### config.mk
export PLATFORM = ihp-sg13g2
export DESIGN_NAME = packet_lane_summer
export DESIGN_NICKNAME = d
export VERILOG_FILES = /design/src/rtl/packet_lane_summer.sv
export SDC_FILE = /design/constraint.sdc
export NUM_CORES = 2
export LEC_CHECK = 0
export ABC_AREA = 0
export BUFFER_PORTS_ARGS = -buffer_cell sg13g2_buf_2
export CAP_MARGIN = 10
export CORE_ASPECT_RATIO = 0.8
export CORE_MARGIN = 30
export CORE_UTILIZATION = 45
export CTS_CLUSTER_DIAMETER = 30
export DETAILED_ROUTE_END_ITERATION = 16
export GPL_TIMING_DRIVEN = 0
export MAX_ROUTING_LAYER = Metal4
export PLACE_DENSITY = 0.66
export REMOVE_ABC_BUFFERS = 1
export SETUP_SLACK_MARGIN = 0.4
export SLEW_MARGIN = 40
export SYNTH_ARGS = -nofsm -noshare
export SYNTH_HDL_FRONTEND = slang
export SYNTH_SLANG_ARGS = --single-unit
export TNS_END_PERCENT = 30
### constraint.sdc
create_clock -name clock -period 3.5 [get_ports clock]
set_input_delay 0.525 -clock clock [delete_from_list [all_inputs] [get_ports clock]]
set_output_delay 0.525 -clock clock [all_outputs]
set_load 0.05 [all_outputs]
### src/rtl/packet_lane_summer.sv
// packet_lane_summer: lane-wise packet summer with summary FIFO; ACCEL_BEAT_COUNT_EN puts the beat count in the top lane
module packet_lane_summer #(
  parameter int OUT_DEPTH = 4,
  parameter int LANE_W    = 32
) (
  input  logic         clock,
  input  logic         reset,
  input  logic         io_in_valid,
  output logic         io_in_ready,
  input  logic [511:0] io_in_bits_data,
  input  logic         io_in_bits_last,
  output logic         io_out_valid,
  input  logic         io_out_ready,
  output logic [511:0] io_out_bits_data,
  output logic         io_out_bits_last
);
  localparam int N  = 512 / LANE_W;
  localparam int AW = $clog2(OUT_DEPTH);
  logic [511:0]  r_acc;
  logic [511:0]  w_sum;
  logic [511:0]  w_push;
  logic [511:0]  r_mem [OUT_DEPTH];
  logic [AW-1:0] r_wp;
  logic [AW-1:0] r_rp;
  logic [AW:0]   r_cnt;
  logic          w_in_fire;
  logic          w_out_fire;
  logic          w_push_en;
  for (genvar i = 0; i < N; i++) begin : g_lane
    assign w_sum[i*LANE_W +: LANE_W] = r_acc[i*LANE_W +: LANE_W] + io_in_bits_data[i*LANE_W +: LANE_W];
  end
  assign io_in_ready      = r_cnt != (AW+1)'(OUT_DEPTH);
  assign io_out_valid     = r_cnt != '0;
  assign io_out_bits_data = r_mem[r_rp];
  assign io_out_bits_last = 1'b1;
  assign w_in_fire        = io_in_valid && io_in_ready;
  assign w_out_fire       = io_out_valid && io_out_ready;
  assign w_push_en        = w_in_fire && io_in_bits_last;
`ifdef ACCEL_BEAT_COUNT_EN
  logic [31:0] r_beats;
  always_ff @(posedge clock) begin
    if (reset) r_beats <= '0;
    else if (w_in_fire) r_beats <= io_in_bits_last ? '0 : r_beats + 32'd1;
  end
  assign w_push = {LANE_W'(r_beats + 32'd1), w_sum[511-LANE_W:0]};
`else
  assign w_push = w_sum;
`endif
  always_ff @(posedge clock) begin
    if (reset) begin
      r_acc <= '0;
      r_wp  <= '0;
      r_rp  <= '0;
      r_cnt <= '0;
    end else begin
      if (w_in_fire) r_acc <= io_in_bits_last ? '0 : w_sum;
      if (w_push_en) r_wp <= r_wp + 1'b1;
      if (w_out_fire) r_rp <= r_rp + 1'b1;
      r_cnt <= r_cnt + (AW+1)'(w_push_en) - (AW+1)'(w_out_fire);
    end
  end
  // storage needs no reset; only entries below r_cnt are ever visible
  always_ff @(posedge clock) begin
    if (w_push_en) r_mem[r_wp] <= w_push;
  end
endmodule

# Word-level counts from Yosys, hierarchy flattened
# Memory sizes are Yosys's and may differ from the RTL's. A register that Yosys moved wholly into a read port is not among the register bits.
# Cells that the tools add are included.
# word_totals
ff_bits	519
ram_bits	2048
inputBits	517
out_inout_bits	515
mem_count	1
# classes
add_sub_neg	20
eq_ne	1
muxes	5
reduce_logical	4
# mem_list
memory	words	word_bits	read_ports	rd_clocked_by_memory_dff	write_ports	line_no	source
r_mem	4	512	1	1	1	22	logic [511:0] r_mem [OUT_DEPTH];
# op_table
op	n
$add 32x32->32	16
$mux 512	1
$add 2x1->2 const B	2
$mux 2	2
$add 3x1->3	1
$logic_and 1x1->1	3
$ne 3x3->1 const B	1
$reduce_bool 3->1	1
$sub 3x1->3	1
$mux 1	2

# Logic depth before layout (Yosys ltp)
# depth
ltp_word	5
mapped_depth	24
depth_no_buf	15

# Worst setup path after synthesis
# OpenSTA, ideal clock, no wires.
# synth_timing
kind	input-to-reg
startpoint	in io_in_bits_data[224]
endpoint	mem r_mem[0][244]
arrival_time_ns	2.672
t_required_ns	3.383
setup_slack_ns	0.710
stages	24
cell_sequence	buf_4 -> and2_1 -> buf_2 -> a221oi_1 -> buf_2 -> o21ai_1 -> a221oi_1 -> o21ai_1 -> buf_4 -> o21ai_1 -> buf_2 -> a21oi_2 -> o21ai_1 -> buf_2 -> nand3_1 -> and4_1 -> buf_1 -> and2_1 -> buf_2 -> nor2_1 -> a22oi_1 -> o21ai_1 -> buf_1 -> a21o_1
# synth_between
elab_chain_cells	1
# synth_lines
element	line_no	source
from (decl)	10	input logic [511:0] io_in_bits_data,
$add 32x32->32	30	assign w_sum[i*LANE_W +: LANE_W] = r_acc[i*LANE_W +: LANE_W] + io_in_bits_data[i*LANE_W +: LANE_W];
to (decl)	22	
# Every way passes these cells.

# Worst setup path after layout
# layout_timing
startpoint	reg r_cnt[2]
endpoint	mem r_mem[3][365]
# layout_between
elab_chain_cells	5
# layout_lines
element	line_no	source
from (decl)	25	logic [AW:0] r_cnt;
from (signal assigned)	59	r_cnt <= r_cnt + (AW+1)'(w_push_en) - (AW+1)'(w_out_fire);
$ne 3x3->1	32	assign io_in_ready = r_cnt != (AW+1)'(OUT_DEPTH);
$logic_and 1x1->1	36	assign w_in_fire = io_in_valid && io_in_ready;
$logic_and 1x1->1	38	assign w_push_en = w_in_fire && io_in_bits_last;
$mux 1	64	if (w_push_en) r_mem[r_wp] <= w_push;
$mux 1 (not written as such)	64	
# Every way passes these cells.

==> flow_summary.json <==
{
  "grt-ovfl-total": 0,
  "postLayoutCoreUtil_pct": 58.5,
  "cap_violations": 0,
  "grt_use_metal2_pct": 28.9,
  "max_stage_delay_ns": 0.28,
  "ff2ff_setup_slack_ns": 0.46,
  "end_kind": "flop",
  "ys_ff_latch": 2569,
  "layout_min_cycle_time_ns": 3.04,
  "io_pins": 1032,
  "dp_hpwl_um": 507000,
  "drv_fanout": 10,
  "nets": 18821,
  "dominantRegCellSynth": "dfrbpq_1",
  "cts_sinks": 2569,
  "globalplace.congestion": 0.686,
  "via_per_inst": 5.96,
  "power.switching_uw": 25400,
  "cp_data_required_time_ns": 3.86,
  "wl_um": 653000,
  "nWellTaps": 0,
  "finalSetupViolations": 0,
  "ctsHoldBuffers": 0,
  "die_area_um2": 638000,
  "ys_warn_count": 1,
  "drc": 0,
  "cts_tree": "built",
  "fmax_ghz": 0.329,
  "swShare_pct": 21.6,
  "timing.final.ws_setup_ns": 0.463,
  "clk_latency_ns": 0.51,
  "dp_slack_ns": -3.34,
  "relSlewSlack_pct": 66.6,
  "slowest_stage": "buf_1",
  "ys_seq_area_share_pct": 51.3,
  "timing.rr.end": "r_mem[3][365]",
  "status": "finished with violations",
  "hold_violations": 0,
  "period_share_pct": 86.8,
  "coreArea_um2": 542000,
  "ant_nets": 0,
  "fp.dieH_um": 720,
  "grt_util_metal4_pct": 0.463,
  "critical_path.top_delay_family": "buffers and inverters",
  "crit_cells": 16,
  "htreeDepth": 7,
  "path_class": "reg -> reg",
  "die_x_um": 885,
  "synthTopCellsByCount": "2569 x dfrbpq_1, 2535 x o21ai_1, 2471 x nand2_1",
  "cts_buffers": 864,
  "endpoint": "r_mem[3][365]",
  "synth.distinct_cells": 36,
  "groute.layer.metal3.usage_pct": 21.4,
  "yosysTopAreaCell": "dfrbpq_1",
  "crit_start": "r_cnt[2]",
  "intPower_uw": 92300,
  "p_per_area_nw_per_um2": 371,
  "pwr-share-seq_pct": 41.5,
  "syn-mean-instance-area_um2": 17.0,
  "worst-path-buf-inv": 10,
  "yosysMostFrequentCell": "dfrbpq_1",
  "placementRows": 174,
  "cp_max_fo": 8,
  "grt_max_degree": 17,
  "min_path_type": "reg -> reg",
  "arrival_ns": 3.39,
  "antenna_found_initial": 61,
  "clk_pin_slew_worst_paths_ns": 0.02,
  "netlist_area_um2": 245000,
  "io_buffers": 1030,
  "tightest_slew_ns": 0.838,
  "routedWlPerCell_um": 34.5,
  "violations": "max-fanout violations",
  "dr.pass1.iters": 5,
  "min_path_cells": 2,
  "area_growth_syn_to_layout_pct": 29.4,
  "r2r_cells": 16,
  "grt_pass1_vias": 112336,
  "p_leak_uw": 16.6,
  "drv_slew": 0,
  "path_cells": "inv_1 -> or3_2 -> and2_2 -> buf_8 -> buf_4 -> and2_1 -> nand3_1 -> buf_4 -> buf_1 -> buf_1 -> buf_1 -> buf_1 -> buf_1 -> buf_1 -> nand2_1 -> o21ai_1",
  "cp_common_cell": "buf_1",
  "ir_drop_mv": 15.2,
  "rsz0062_at_grt": "true",
  "clock-skew-final_ns": 0.0466,
  "synth_top_area_share_pct": 51.3,
  "startpoint_type": "flop",
  "cts_buffer_depth": 4,
  "reg2reg_from": "r_cnt[2]",
  "grt_pass1_wl_um": 920000,
  "layout-drive-gt1-share_pct": 13.7,
  "grtUsageTotal_pct": 17.2,
  "drt-initial-drc-count": 6497,
  "num_vias": 112713,
  "top_usage_layer": "Metal2",
  "initial_core_util_pct": 45.2,
  "synth_area_leaders": "dfrbpq_1 51%, o21ai_1 9.4%, mux4_1 8.0%, nand2_1 7.3%, buf_1 5.2%",
  "synthCells": 14386,
  "pwr-share-comb_pct": 11.8,
  "cts-root-buf": "buf_16",
  "pwr-share-clk_pct": 46.8
}
==> area by class of cell <==
type,instances,area [um2]
Inverter,571,3110
Clock inverter,397,2770
Sequential cell,2569,126000
Fill cell,27546,225000
Timing Repair Buffer,2341,20100
Multi-Input combinational cell,9387,103000
Tie cell,2570,18700
Antenna cell,57,310
Clock buffer,1024,44100
==> state kept, by name (all words and copies together) (netlist names), named ones only <==
signal	count
r_mem	2048
r_acc	512
r_cnt	3
r_rp	2
r_wp	2
==> power groups by stage <==
stage / sequential, uW / clock, uW / combinational (uW)
6_report: 48900 / 55100 / 13800
5_1_grt: 49200 / 56600 / 15100
4_1_cts: 48800 / 55100 / 13800
3_5_place_dp: 49100 / 0 / 13600
3_3_place_gp: 50200 / 0 / 21400
2_1_floorplan: 49100 / 0 / 14200
==> through the flow <==
step	hold slack [ns]	setup TNS, ns	cells	instance area, um2	power [uW]
after floorplan	0.262	-	15097	250000	63200
after global placement	0.270	-	16127	259000	71600
after detailed placement	0.275	-2409.07	17324	268000	62700
after CTS	0.0526	0	18788	316000	118000
after global routing	0.0995	0	18903	317000	121000
final	0.278	0	18916	317000	118000
==> repair_timing <==
item / in CTS / in global routing
setup endpoints to repair: 2958 / 842
resized for setup: 217 / 67
setup buffers: 43 / 71
pin swaps: 24 / 56
==> placed cells by master, fill, tap and decap left out, types with 196 or more instances in the layout <==
master,netlist,layout
tiehi,1,2570
inv_1,571,725
xor2_1,319,319
buf_2,82,1190
mux4_1,512,512
inv_2,0,196
dfrbpq_1,2569,2569
xnor2_1,694,694
a22oi_1,486,486
nand2_1,2471,2469
nor2_1,879,877
buf_1,1754,1062
o21ai_1,2535,2535
buf_16,0,917
a21oi_1,349,344
==> worst min-delay path by stage <==
| stage | start | end | slack, ns |
|---|---|---|---|
| finish | r_mem[2][344] | r_mem[2][344] | 0.28 |
| floorplan | r_mem[1][0] | r_mem[1][0] | 0.26 |
| global route | io_in_bits_data[128] | r_acc[128] | 0.1 |
| global placement | r_mem[1][33] | r_mem[1][33] | 0.27 |
| detailed placement | r_mem[1][423] | r_mem[1][423] | 0.28 |
| CTS | io_in_bits_data[384] | r_acc[384] | 0.05 |
==> tightest hold or removal path, delay by kind of cell (launching register included) <==
| family | cells | cell delay (ns) |
|---|---|---|
| AO/OA/AOI/OAI | 1 | 0.04 |
| flip-flops | 1 | 0.17 |
| AND/OR/NAND/NOR | 1 | 0.03 |
==> cells by family after synthesis <==
kind of cell    after synthesis  share of synthesized area (%)
flops                      2569                           51.3
other cells                   1                        0.00296
xor+xnor                   1013                           6.00
mux                         538                           8.15
simple gates               4181                           13.2
compound gates             3655                           14.4
buf+inv                    2429                           6.91
==> routing by layer <==
layer | vias to the layer above | wire, um
Metal4 | 0 | 23500
Metal2 | 53355 | 327000
Metal3 | 2674 | 303000
Metal5 | - | 0
Metal1 | 56684 | -
Power figures use the tool's default switching activity.
